--- src/rtl/handshake_mc_if.sv ---
// rtl/handshake_mc_if.sv - per-channel handshake bundle for handshake_mc
//   ready   : producer has data, one bit per channel
//   ack     : consumer acknowledge, one bit per channel
//   req     : request, high while the channel is in SEND
//   busy    : channel is not idle
//   done    : one-cycle completion pulse
//   timeout : one-cycle abort pulse (only with HS_TIMEOUT_EN)
// master modport is the handshake_mc side, slave is the consumer side.
interface handshake_mc_if #(
  parameter int NCH = 4
);
  logic [NCH-1:0] ready;
  logic [NCH-1:0] ack;
  logic [NCH-1:0] req;
  logic [NCH-1:0] busy;
  logic [NCH-1:0] done;
`ifdef HS_TIMEOUT_EN
  logic [NCH-1:0] timeout;
`endif

  modport master (
    input  ready,
    input  ack,
    output req,
    output busy,
    output done
`ifdef HS_TIMEOUT_EN
    , output timeout
`endif
  );

  modport slave (
    output ready,
    output ack,
    input  req,
    input  busy,
    input  done
`ifdef HS_TIMEOUT_EN
    , input timeout
`endif
  );
endinterface

--- src/rtl/handshake_mc.sv ---
// rtl/handshake_mc.sv - NCH independent req/ack handshake channels
//   clk   : single clock, rising edge
//   reset : synchronous, active-high
//   hs    : handshake_mc_if.master (ready/ack in, req/busy/done/timeout out)
// Optional macro HS_TIMEOUT_EN adds a per-channel SEND timeout and hs.timeout.
module handshake_mc #(
  parameter int NCH            = 4,
  parameter int PREP_CYCLES    = 4,
  parameter int FOUR_PHASE     = 0,
  parameter int TIMEOUT_CYCLES = 64
) (
  input  logic           clk,
  input  logic           reset,
  handshake_mc_if.master hs
);

  // Zero prep cycles would give a zero-width counter; keep one bit that stays 0.
  localparam int PW = (PREP_CYCLES > 0) ? $clog2(PREP_CYCLES + 1) : 1;
  localparam logic [PW-1:0] PREP_LAST = PW'((PREP_CYCLES > 0) ? PREP_CYCLES - 1 : 0);
`ifdef HS_TIMEOUT_EN
  localparam logic [15:0] TO_LAST = 16'(TIMEOUT_CYCLES - 1);
`endif

  if (NCH < 1 || NCH > 16) begin : g_bad_nch
    $error("handshake_mc: NCH must be 1..16");
  end
  if (PREP_CYCLES < 0 || PREP_CYCLES > 255) begin : g_bad_prep
    $error("handshake_mc: PREP_CYCLES must be 0..255");
  end
  if (TIMEOUT_CYCLES < 1 || TIMEOUT_CYCLES > 65535) begin : g_bad_timeout
    $error("handshake_mc: TIMEOUT_CYCLES must be 1..65535");
  end

  typedef enum logic [1:0] {
    ST_IDLE,
    ST_PREP,
    ST_SEND,
    ST_RELEASE
  } state_t;

  for (genvar i = 0; i < NCH; i++) begin : g_ch
    state_t        state_q, state_d;
    logic [PW-1:0] pcnt_q, pcnt_d;
    logic          done_q, done_d;
`ifdef HS_TIMEOUT_EN
    logic [15:0]   tcnt_q, tcnt_d;
    logic          tout_q, tout_d;
`endif

    always_ff @(posedge clk) begin
      if (reset) begin
        state_q <= ST_IDLE;
        pcnt_q  <= '0;
        done_q  <= 1'b0;
`ifdef HS_TIMEOUT_EN
        tcnt_q  <= '0;
        tout_q  <= 1'b0;
`endif
      end else begin
        state_q <= state_d;
        pcnt_q  <= pcnt_d;
        done_q  <= done_d;
`ifdef HS_TIMEOUT_EN
        tcnt_q  <= tcnt_d;
        tout_q  <= tout_d;
`endif
      end
    end

    // Counters default to zero so they are cleared in every state that does
    // not explicitly advance them.
    always_comb begin
      state_d = state_q;
      pcnt_d  = '0;
      done_d  = 1'b0;
`ifdef HS_TIMEOUT_EN
      tcnt_d  = '0;
      tout_d  = 1'b0;
`endif
      case (state_q)
        ST_IDLE: begin
          // Also taken in the done cycle, so back-to-back requests need no gap.
          if (hs.ready[i]) begin
            state_d = (PREP_CYCLES == 0) ? ST_SEND : ST_PREP;
          end
        end
        ST_PREP: begin
          if (pcnt_q == PREP_LAST) begin
            state_d = ST_SEND;
          end else begin
            pcnt_d = pcnt_q + 1'b1;
          end
        end
        ST_SEND: begin
          // ack in the expiry cycle takes precedence over the timeout.
          if (hs.ack[i]) begin
            if (FOUR_PHASE != 0) begin
              state_d = ST_RELEASE;
            end else begin
              state_d = ST_IDLE;
              done_d  = 1'b1;
            end
          end
`ifdef HS_TIMEOUT_EN
          else if (tcnt_q == TO_LAST) begin
            state_d = ST_IDLE;
            tout_d  = 1'b1;
          end else begin
            tcnt_d = tcnt_q + 16'd1;
          end
`endif
        end
        ST_RELEASE: begin
          if (!hs.ack[i]) begin
            state_d = ST_IDLE;
            done_d  = 1'b1;
          end
        end
        default: state_d = ST_IDLE;
      endcase
    end

    assign hs.req[i]  = (state_q == ST_SEND);
    assign hs.busy[i] = (state_q != ST_IDLE);
    assign hs.done[i] = done_q;
`ifdef HS_TIMEOUT_EN
    assign hs.timeout[i] = tout_q;
`endif
  end

endmodule

--- src/flat_wrapper.sv ---
// flat-port wrapper written by rule: the top's interface ports become plain ports
module handshake_mc_flat 
#(
  parameter int NCH            = 4,
  parameter int PREP_CYCLES    = 4,
  parameter int FOUR_PHASE     = 0,
  parameter int TIMEOUT_CYCLES = 64
)
  (clk, reset, hs_ready, hs_ack, hs_req, hs_busy, hs_done);
  handshake_mc_if #(.NCH(NCH)) hs_i ();
  input  logic clk;
  input  logic reset;
  input wire logic [$bits(hs_i.ready)-1:0] hs_ready;
  input wire logic [$bits(hs_i.ack)-1:0] hs_ack;
  output wire logic [$bits(hs_i.req)-1:0] hs_req;
  output wire logic [$bits(hs_i.busy)-1:0] hs_busy;
  output wire logic [$bits(hs_i.done)-1:0] hs_done;
  assign hs_i.ready = hs_ready;
  assign hs_i.ack = hs_ack;
  assign hs_req = hs_i.req;
  assign hs_busy = hs_i.busy;
  assign hs_done = hs_i.done;
  handshake_mc #(.NCH(NCH), .PREP_CYCLES(PREP_CYCLES), .FOUR_PHASE(FOUR_PHASE), .TIMEOUT_CYCLES(TIMEOUT_CYCLES)) u_core (.clk(clk), .reset(reset), .hs(hs_i));
endmodule
--- config.mk ---
export PLATFORM = ihp-sg13g2
export DESIGN_NAME = handshake_mc_flat
export DESIGN_NICKNAME = d
export VERILOG_FILES = /design/src/rtl/handshake_mc_if.sv /design/src/rtl/handshake_mc.sv /design/src/flat_wrapper.sv
export SDC_FILE = /design/constraint.sdc
export NUM_CORES = 1
export LEC_CHECK = 0
export CORE_MARGIN = 20
export CORE_UTILIZATION = 50
export DETAILED_ROUTE_END_ITERATION = 10
export DONT_BUFFER_PORTS = 1
export PLACE_DENSITY = 0.68
export SLEW_MARGIN = 15
export SYNTH_ARGS = -nofsm -noshare
export SYNTH_HDL_FRONTEND = slang
export SYNTH_SLANG_ARGS = --single-unit
--- constraint.sdc ---
create_clock -name clk -period 1 [get_ports clk]
set_clock_uncertainty 0.05 [all_clocks]
set_input_delay 0.1 -clock clk [delete_from_list [all_inputs] [get_ports clk]]
set_output_delay 0.1 -clock clk [all_outputs]
set_load 0.03 [all_outputs]
--- ihp-sg13g2_excerpts/config.mk ---
# Excerpt of ihp-sg13g2/config.mk
# A value set with ?= is a default, which the design's own settings replace.
export DONT_USE_CELLS += \
sg13g2_lgcp_1 \
sg13g2_sighold \
sg13g2_slgcp_1 \
sg13g2_dfrbp_2
export MIN_ROUTING_LAYER    ?= Metal2
export MAX_ROUTING_LAYER    ?= Metal5
--- ihp-sg13g2_excerpts/tech.lef ---
# Excerpt of ihp-sg13g2/lef/sg13g2_tech.lef
LAYER Metal1
  TYPE ROUTING ;
  DIRECTION HORIZONTAL ;
  PITCH 0.42 ;
  WIDTH 0.16 ;
END Metal1
LAYER Metal2
  TYPE ROUTING ;
  DIRECTION VERTICAL ;
  PITCH 0.48 ;
  WIDTH 0.20 ;
END Metal2
LAYER Metal3
  TYPE ROUTING ;
  DIRECTION HORIZONTAL ;
  PITCH 0.42 ;
  WIDTH 0.20 ;
END Metal3
LAYER Metal4
  TYPE ROUTING ;
  DIRECTION VERTICAL ;
  PITCH 0.48 ;
  WIDTH 0.20 ;
END Metal4
LAYER Metal5
  TYPE ROUTING ;
  DIRECTION HORIZONTAL ;
  PITCH 0.42 ;
  WIDTH 0.20 ;
END Metal5
# Excerpt of ihp-sg13g2/lef/sg13g2_stdcell.lef
SITE CoreSite
  CLASS CORE ;
  SIZE 0.48 BY 3.78 ;
END CoreSite
--- ihp-sg13g2_excerpts/setRC.tcl ---
# Excerpt of ihp-sg13g2/setRC.tcl
# Resistance in kohm and capacitance in pF, per um of wire. Final timing uses extracted values instead.
set_layer_rc -layer Metal2 -resistance 2.53519E-03 -capacitance 1.69121E-04
set_layer_rc -layer Metal3 -resistance 1.54329E-03 -capacitance 1.82832E-04
set_layer_rc -layer Metal4 -resistance 6.31424E-04 -capacitance 1.66454E-04
set_layer_rc -layer Metal5 -resistance 6.84051E-04 -capacitance 8.57431E-05
set_wire_rc -signal -resistance 2.07259E-03 -capacitance 1.73072E-04
set_wire_rc -clock -resistance 2.48603E-03 -capacitance 1.44812E-04
--- ihp-sg13g2_excerpts/cells.lib ---
/* Parts of the Liberty data used for synthesis and timing (excerpt, values as in the source). It
   holds, for a selection of cell families, the type with the most instances after synthesis (run
   1). Some cells of the worst setup path after layout (run 1) are included. Some of that path's
   arcs have their delay table, with only the index points near the path's slews and loads.
   Everything else is left out. */
/* ihp-sg13g2/lib/sg13g2_stdcell_typ_1p20V_25C.lib */
library (sg13g2_stdcell_typ_1p20V_25C) {
  delay_model : table_lookup;
  capacitive_load_unit (1,pf);
  leakage_power_unit : "1pW";
  time_unit : "1ns";
  voltage_unit : "1V";
  nom_temperature : 25;
  nom_voltage : 1.2;
  operating_conditions (sg13g2_stdcell_typ_1p20V_25C) {
    process : 1;
    temperature : 25;
    voltage : 1.2;
  }
  lu_table_template (TIMING_DELAY_7x7ds1) {
    variable_1 : input_net_transition;
    variable_2 : total_output_net_capacitance;
  }
  cell (sg13g2_and3_1) {
    area : 12.7008;
    cell_leakage_power : 146.662;
    pin (X) {
      direction : "output";
      function : "(A*B*C)";
    }
    pin (A) {
      direction : "input";
      capacitance : 0.00253572;
    }
    pin (B) {
      direction : "input";
      capacitance : 0.00251441;
    }
    pin (C) {
      direction : "input";
      capacitance : 0.00252248;
    }
  }
  cell (sg13g2_dfrbpq_1) {
    area : 48.9888;
    cell_leakage_power : 510.516;
    pin (Q) {
      direction : "output";
      function : "IQ";
      timing () {
        related_pin : "CLK";
        timing_sense : non_unate;
        timing_type : rising_edge;
        cell_rise (TIMING_DELAY_7x7ds1) {
          index_1 ("0.0186, 0.0966");
          index_2 ("0.001, 0.0234");
          values ( \
            "0.156312, 0.221556", \
            "0.193883, 0.259702" \
          );
        }
      }
    }
    pin (CLK) {
      direction : "input";
      capacitance : 0.00276968;
    }
    pin (D) {
      direction : "input";
      capacitance : 0.00141962;
    }
    pin (RESET_B) {
      direction : "input";
      capacitance : 0.00508666;
    }
    ff (IQ,IQN) {
      clear : "RESET_B'";
      clocked_on : "CLK";
      next_state : "D";
    }
  }
  cell (sg13g2_inv_1) {
    area : 5.4432;
    pin (Y) {
      direction : "output";
      function : "!(A)";
      timing () {
        related_pin : "A";
        timing_sense : negative_unate;
        timing_type : combinational;
        cell_fall (TIMING_DELAY_7x7ds1) {
          index_1 ("0.0186, 0.0966");
          index_2 ("0.001, 0.0234, 0.039");
          values ( \
            "0.0198838, 0.0721482, 0.106608", \
            "0.0396842, 0.11785, 0.155482" \
          );
        }
      }
    }
    pin (A) {
      direction : "input";
      capacitance : 0.00286745;
    }
  }
  cell (sg13g2_nand2_1) {
    area : 7.2576;
    cell_leakage_power : 81.2456;
    pin (Y) {
      direction : "output";
      function : "!(A*B)";
    }
    pin (A) {
      direction : "input";
      capacitance : 0.00288593;
    }
    pin (B) {
      direction : "input";
      capacitance : 0.00297812;
    }
  }
  cell (sg13g2_nor2_1) {
    area : 7.2576;
    cell_leakage_power : 82.9235;
    pin (Y) {
      direction : "output";
      function : "!(A+B)";
      timing () {
        related_pin : "B";
        timing_sense : negative_unate;
        timing_type : combinational;
        cell_rise (TIMING_DELAY_7x7ds1) {
          index_1 ("0.0186, 0.0966");
          index_2 ("0.001, 0.0234, 0.039");
          values ( \
            "0.0354437, 0.167884, 0.257977", \
            "0.0583183, 0.203188, 0.293381" \
          );
        }
      }
    }
    pin (A) {
      direction : "input";
      capacitance : 0.00304068;
    }
    pin (B) {
      direction : "input";
      capacitance : 0.00291906;
    }
  }
  cell (sg13g2_xnor2_1) {
    area : 14.5152;
    cell_leakage_power : 194.767;
    pin (Y) {
      direction : "output";
      function : "!(A^B)";
    }
    pin (A) {
      direction : "input";
      capacitance : 0.00562179;
    }
    pin (B) {
      direction : "input";
      capacitance : 0.00508831;
    }
  }
}
### The excerpt's cells in the synthesized netlist (run 1)

Cells by type
* dfrbpq_1: count 24, area 1175.7 um^2
* nor2_1: count 11, area 79.8 um^2
* nand2_1: count 8, area 58.1 um^2
* xnor2_1: count 5, area 72.6 um^2
* and3_1: count 5, area 63.5 um^2
* inv_1: count 5, area 27.2 um^2
* other types (25): count 56, area 600.5 um^2
* total: count 114, area 2077.5 um^2

### Slew, load and delay along the final worst setup path (run 1)

Loads are pin plus wire capacitance. Wire resistance can move a delay away from a plain table lookup.

* path kind: register -> output
* clock arrival at the launching flip-flop: 0.1862 ns

Arcs
* dfrbpq_1: arc CLK -> Q, transitions rise -> rise, input wire delay 0.0000 ns, slew at the input 0.0654 ns, load capacitance 0.0216 pF, cell delay 0.2391 ns
* inv_1: arc A -> Y, transitions rise -> fall, input wire delay 0.0002 ns, slew at the input 0.0950 ns, load capacitance 0.0114 pF, cell delay 0.0752 ns
* nor2_1: arc B -> Y, transitions fall -> rise, input wire delay 0.0001 ns, slew at the input 0.0547 ns, load capacitance 0.0352 pF, cell delay 0.2522 ns

* arrival: 0.7537 ns
* required time: 0.8500 ns
* setup slack: 0.0963 ns

==> run metrics, run 1 <==
Clock Latency Late Sink 0.19 ns; Die W 104 um; period utilization 90.4%; GPL Wtd Cong 0.529; top cell type's share of synthesized area 56.6%; Slew HR 88.1%; RSZ-0062 raised after global routing no; GR Util Metal3 7.37%; xor-xnor portion of the synthesized cell area 5.59%; largest net degree at the start of global routing 11; main combinational cell family by area after synthesis simple AND/OR/NAND/NOR gates; clk buf depth 2; detailed-route via count 770; max-cap violation count 0; Simple-Gate Fraction of Synth Area 25.9%; share of the core filled with cells 60.4%; first-pass GRT wire length 4840 um; Detailed Place HPWL 2250 um; Psw 0.000266 W; CP max stage delay 0.25 ns; CP endpoint kind output pin; post-synthesis mux area share 0%; drt total wl 2960 um; busiest metal layer after global routing Metal2; GRT Metal2 Usage 9.42%; top post-synthesis cells by count dfrbpq_1, nor2_1, nand2_1; PnR worst setup slack 0.0963 ns; Max Clk Rate 1.11 GHz; clock sink total 24; status finished clean; Placed Area 0.00219 mm2; prevailing post-synth register cell dfrbpq_1; grt Metal4 use 0%; register bit total from synthesis 24; synthesis warning total 1; design area 0.00233 mm2; Global Route Usage Sum 4.14%; vias per cell 5.38; sequential share of the synthesized area 56.6%; Area Growth Syn to Fin 12.2%; CTS Buf Count 5; CP startpoint kind flop; most frequent cell after synthesis dfrbpq_1; Root Buffer buf_2; Max Slew Vio Count 0; TritonRoute pass-1 iters 4; Syn Inst Count 114; Post-Syn Area per Cell 18.2 um2; worst path bufs/invs 1; data required time at the worst endpoint 0.85 ns; share of cells above drive strength 1 11.9%; Sequential Power Share 77.2%; crit path max fanout 5; CP Data Arrival Time 0.75 ns; leakage dissipation 104 nW; Congestion Overflow GR 0; worst-path cell chain inv_1 -> nor2_1; CP delay by family, top simple AND/OR/NAND/NOR gates; # IOs 22; power per standard cell area 741 mW/mm2; Iter 0 DRT Violations 15; Int Power 0.00146 W; I/O Buffers 0; crit path max-delay cell type nor2_1; sw frac 15.4%; DRC Markers 0; type of the worst setup path flop to output pin; count of cell types in the netlist 31; Die Height 104 um; Max H-tree Level 2; Yosys top cell by area dfrbpq_1; final worst path period need 0.904 ns; Peak VDD IR 15.2 mV; Slew @ Worst Pin 0.300 ns; Compound-Gate Fraction of Synth Area 6.46%; Final setup viols 0; Hold Vio Cnt, Final 0; final net count 155; Worst-path clk slew 0.07 ns; FP Rows 16; die area 0.0109 mm2; initial antenna violation count 0; max-fanout violation count 0; clock group share of total power 16.6%; diode count 0; HP Class input pin to flop; core area 0.00386 mm2; Comb pwr share 6.2%; antenna viol nets, final 0; CTS tree built; Netlist Area Pre-Place 0.00208 mm2; Starting Density 53.8%; Routed wire per std cell 20.7 um; pre-CTS WS 0.256 ns; Well Taps 0; setup TNS 0 ns; synth top area cells dfrbpq_1, nor2_1, xnor2_1; number of global-route vias before repair 813
-- layout by cell type (no fill, tap or decap), drive strengths merged, types with 5 or more instances in the layout --
| cell type | instances |
|---|---|
| nor2 | 11 |
| nor3 | 6 |
| buf | 6 |
| xnor2 | 5 |
| nand2 | 9 |
| dlygate4sd3 | 5 |
| dfrbpq | 24 |
| tiehi | 24 |
| inv | 8 |
| a21oi | 5 |
| nor2b | 8 |
| and3 | 5 |
-- power groups by stage --
stage	sequential [W]	combinational, W	clock [W]
after global placement	0.00136	0.0000861	0
after floorplan	0.00135	0.0000838	0
after detailed placement	0.00136	0.0000893	0
after global routing	0.00133	0.000121	0.000331
final	0.00133	0.000107	0.000286
after CTS	0.00133	0.000104	0.000300
-- final timing paths --
kind | slack (ns) | cells after the start | end | start
setup reg to reg | 0.23 | 3 | u_core.g_ch[3].pcnt_q[2]$_SDFF_PP0_ | u_core.g_ch[3].state_q[0]$_SDFFE_PP0P_
hold / removal | 0.01 | 2 | u_core.g_ch[2].done_q$_SDFF_PP0_ | hs_ack[2]
hold reg to reg | 0.24 | 1 | u_core.g_ch[0].pcnt_q[0]$_SDFF_PP0_ | u_core.g_ch[0].pcnt_q[0]$_SDFF_PP0_
setup / recovery | 0.1 | 2 | hs_req[1] | u_core.g_ch[1].state_q[1]$_SDFFE_PP0P_
-- state kept, by name (all words and copies together), names as in the netlist --
| register | count |
|---|---|
| u_core.g_ch.state_q | 8 |
| u_core.g_ch.done_q | 4 |
| u_core.g_ch.pcnt_q | 12 |
-- per-layer routing --
metal   vias up  part of all wire (%)  wire length [um]
Metal5        -                     0                 0
Metal4        0                  0.34                10
Metal3        3                    52              1550
Metal2      337                    47              1400
Metal1      430                     -                 -
-- cell families after synthesis --
family / after synthesis
other cells: 1
compound gates: 13
flops: 24
simple gates: 55
xor+xnor: 8
buf+inv: 13
-- through the flow --
step | total power [W] | hold slack, ns | cells
after CTS | 0.00173 | 0.00530 | 141
final | 0.00173 | 0.0132 | 143
after detailed placement | 0.00145 | 0.114 | 132
after global routing | 0.00178 | 0.00674 | 143
after global placement | 0.00144 | 0.111 | 132
after floorplan | 0.00144 | 0.159 | 137
-- timing repair --
action,4_1_cts,5_1_grt
setup buffers,0,0
endpoints found under the hold margin,16,1
endpoints found under the setup margin,0,2
hold buffers,4,1
resized for setup,0,2
-- worst register-to-register path, stage by stage, from the launching register on --
cell      delay, ns
dfrbpq_1       0.25
inv_1          0.09
nor3_2         0.13
and3_1         0.14
-- layout make-up --
class	instances	area (um2)
Timing Repair Buffer	6	90.7
Tie cell	24	174
Inverter	8	52.6
Sequential cell	24	1180
Fill cell	206	1530
Clock buffer	5	45.4
Multi-Input combinational cell	76	793
Note: power is estimated with default switching activity, not from simulation.
==> run 2: changes to the inputs <==
--- a/config.mk
+++ b/config.mk
@@ -5,11 +5,11 @@
 export SDC_FILE = /design/constraint.sdc
 export NUM_CORES = 1
 export LEC_CHECK = 0
+export BUFFER_PORTS_ARGS = -buffer_cell sg13g2_buf_2
 export CORE_MARGIN = 20
 export CORE_UTILIZATION = 50
 export DETAILED_ROUTE_END_ITERATION = 10
-export DONT_BUFFER_PORTS = 1
-export PLACE_DENSITY = 0.68
+export PLACE_DENSITY = 0.74
 export SLEW_MARGIN = 15
 export SYNTH_ARGS = -nofsm -noshare
 export SYNTH_HDL_FRONTEND = slang
==> run metrics, run 2 (synthesized netlist as in run 1, its figures left out) <==
post-cts resize count 0 (unchanged); I/O Buffers 21 (+21); Starting Density 53.8% (unchanged); most frequent cells in the layout buf_2, dfrbpq_1, tiehi; CTS Hold Buffers Added 0 (-4); Iter 0 DRT Violations 19 (+4); RSZ-0062 raised after global routing no; worst path bufs/invs 1 (unchanged); data required time at the worst endpoint 0.85 ns (about the same); CTS tree built; clk buf depth 2 (unchanged); Final setup viols 0 (unchanged); crit path max fanout 7 (+2); status finished clean; sw frac 15.3% (-0.040 points); detailed-route via count 802 (+4.2%); hold slack 0.0379 ns (+0.0247 ns); GPL Wtd Cong 0.526 (-0.66%); share of cells above drive strength 1 23.3% (+11 points); Well Taps 0 (unchanged); Routed wire per std cell 18.7 um (-9.7%); HP Start hs_ack[0]; Root Buffer buf_2; clock sink total 24 (unchanged); setup TNS 0 ns (unchanged); CP max stage delay 0.26 ns (about the same); leakage dissipation 99.8 nW (-3.8%); Die W 104 um (unchanged); period utilization 87.7% (-2.7 points); design area 0.00244 mm2 (+4.5%); diode count 0 (unchanged); Max Clk Rate 1.14 GHz (+3.1%); Sequential Power Share 77.0% (-0.2 points); CP delay by family, top flip-flops; final worst path period need 0.877 ns (-0.0272 ns); Clock Latency Late Sink 0.19 ns (about the same); CP endpoint kind output pin; worst r2r path cells 2 (-1); Peak VDD IR 5.03 mV (-67%); # IOs 22 (unchanged); Global Route Usage Sum 4.28% (+0.14 points); end of the worst hold path u_core.g_ch[0].state_q[0]$_SDFFE_PP0P_; DRC Markers 0 (unchanged); Max Slew Vio Count 0 (unchanged); crit path max-delay cell type dfrbpq_1; reg2reg start u_core.g_ch[2].state_q[0]$_SDFFE_PP0P_; Metal3 wire len 1380 um (-11%); Slew HR 93.6% (+5.5 points); HP Class input pin to flop; reg2reg end u_core.g_ch[2].pcnt_q[2]$_SDFF_PP0_; Slew @ Worst Pin 0.161 ns (-0.138 ns); CTS Buf Count 5 (unchanged); Die Height 104 um (unchanged); antenna viol nets, final 0 (unchanged); max reg flops 12 (unchanged); routed wl Metal4 40 um (+300%); type of the worst setup path flop to output pin; worst-path cell chain or2_2 -> buf_2; post-CTS setup buffer count 0 (unchanged); first-pass GRT wire length 5040 um (+4.2%); drt total wl 2970 um (+0.37%); core area 0.00386 mm2 (unchanged); CP Data Arrival Time 0.73 ns (-0.02 ns); hold path depth 3 (+1); clock group share of total power 16.2% (-0.4 points); Int Power 0.00147 W (+0.35%); number of global-route vias before repair 868 (+6.8%); Metal2 Wirelength 1550 um (+11%); Max H-tree Level 2 (unchanged); Worst-path clk slew 0.07 ns (about the same); Area Growth Syn to Fin 17.3%; Psw 0.000266 W (about the same); share of the core filled with cells 63.1% (+2.7 points); Regs by FF count u_core.g_ch.pcnt_q: 12 flops, u_core.g_ch.state_q: 8 flops, u_core.g_ch.done_q: 4 flops; max-cap violation count 0 (unchanged); Hold Vio Cnt, Final 0 (unchanged); max-fanout violation count 0 (unchanged); Placed Area 0.00239 mm2 (+9.1%); final net count 171 (+10%); die area 0.0109 mm2 (unchanged); most common cell after layout, fill and taps aside buf_2; initial antenna violation count 0 (unchanged); vias per cell 5.04 (-6.3%); Comb pwr share 6.7% (+0.5 points); FF-to-FF setup slack 0.21 ns (-0.02 ns); Congestion Overflow GR 0 (unchanged); Largest Register u_core.g_ch.pcnt_q; Detailed Place HPWL 2400 um (+6.4%); FP Rows 16 (unchanged); CP startpoint kind flop; TritonRoute pass-1 iters 4 (unchanged); power per standard cell area 711 mW/mm2 (-4.0%); largest net degree at the start of global routing 9 (-2)
==> run 2: cell types whose count changed in the layout (fill, tap and decap cells not counted) <==
cell,previous run,this run
buf_2,6,27
dlygate4sd3_1,5,0
nor2_1,10,11
nor2_2,1,0
==> run 2: layout make-up <==
type | count | area, um2
sequential | 24 | 1180
multi-input combinational | 76 | 789
fill | 201 | 1420
clock buffer | 5 | 45.4
tie | 24 | 174
inverter | 8 | 52.6
timing repair buffer | 22 | 200
==> run 2: tightest hold or removal path: cells and delay by family <==
family                 cells  cell delay (ns)
AND/OR/NAND/NOR            1             0.05
buffers and inverters      1             0.07
AO/OA/AOI/OAI              1             0.04
==> run 2: per-stage QoR <==
stage / worst slack [ns] / power, W / cells
after floorplan: 0.290 / 0.00144 / 137
after global placement: 0.242 / 0.00147 / 154
after detailed placement: 0.240 / 0.00147 / 154
after CTS: 0.104 / 0.00175 / 159
after global routing: 0.0291 / 0.00179 / 159
final: 0.123 / 0.00173 / 159
==> run 2: worst max path at each step <==
stage,start,end,slack (ns),depth (start not counted)
after global routing,u_core.g_ch[3].state_q[1]$_SDFFE_PP0P_,hs_req[3],0.03,3
after CTS,u_core.g_ch[3].state_q[1]$_SDFFE_PP0P_,hs_req[3],0.10,3
after global placement,u_core.g_ch[2].state_q[0]$_SDFFE_PP0P_,u_core.g_ch[2].state_q[1]$_SDFFE_PP0P_,0.24,3
final,u_core.g_ch[2].state_q[0]$_SDFFE_PP0P_,hs_busy[2],0.12,2
after detailed placement,u_core.g_ch[2].state_q[0]$_SDFFE_PP0P_,u_core.g_ch[2].pcnt_q[2]$_SDFF_PP0_,0.24,2
after floorplan,u_core.g_ch[2].state_q[0]$_SDFFE_PP0P_,u_core.g_ch[2].state_q[1]$_SDFFE_PP0P_,0.29,3
==> run 2: power groups by stage <==
stage	Combinational, W	Sequential (W)	Clock [W]
4_1_cts	0.000116	0.00133	0.000299
3_5_place_dp	0.000115	0.00136	0
3_3_place_gp	0.000113	0.00136	0
5_1_grt	0.000132	0.00133	0.000331
6_report	0.000116	0.00133	0.000281
2_1_floorplan	0.0000838	0.00135	0
==> run 2: metal layers <==
| metal | global-route usage [%] | share of wire [%] |
|---|---|---|
| Metal4 | 0 | 1.3 |
| Metal3 | 6.90 | 46 |
| Metal5 | 0 | 0 |
| Metal2 | 10.7 | 52 |
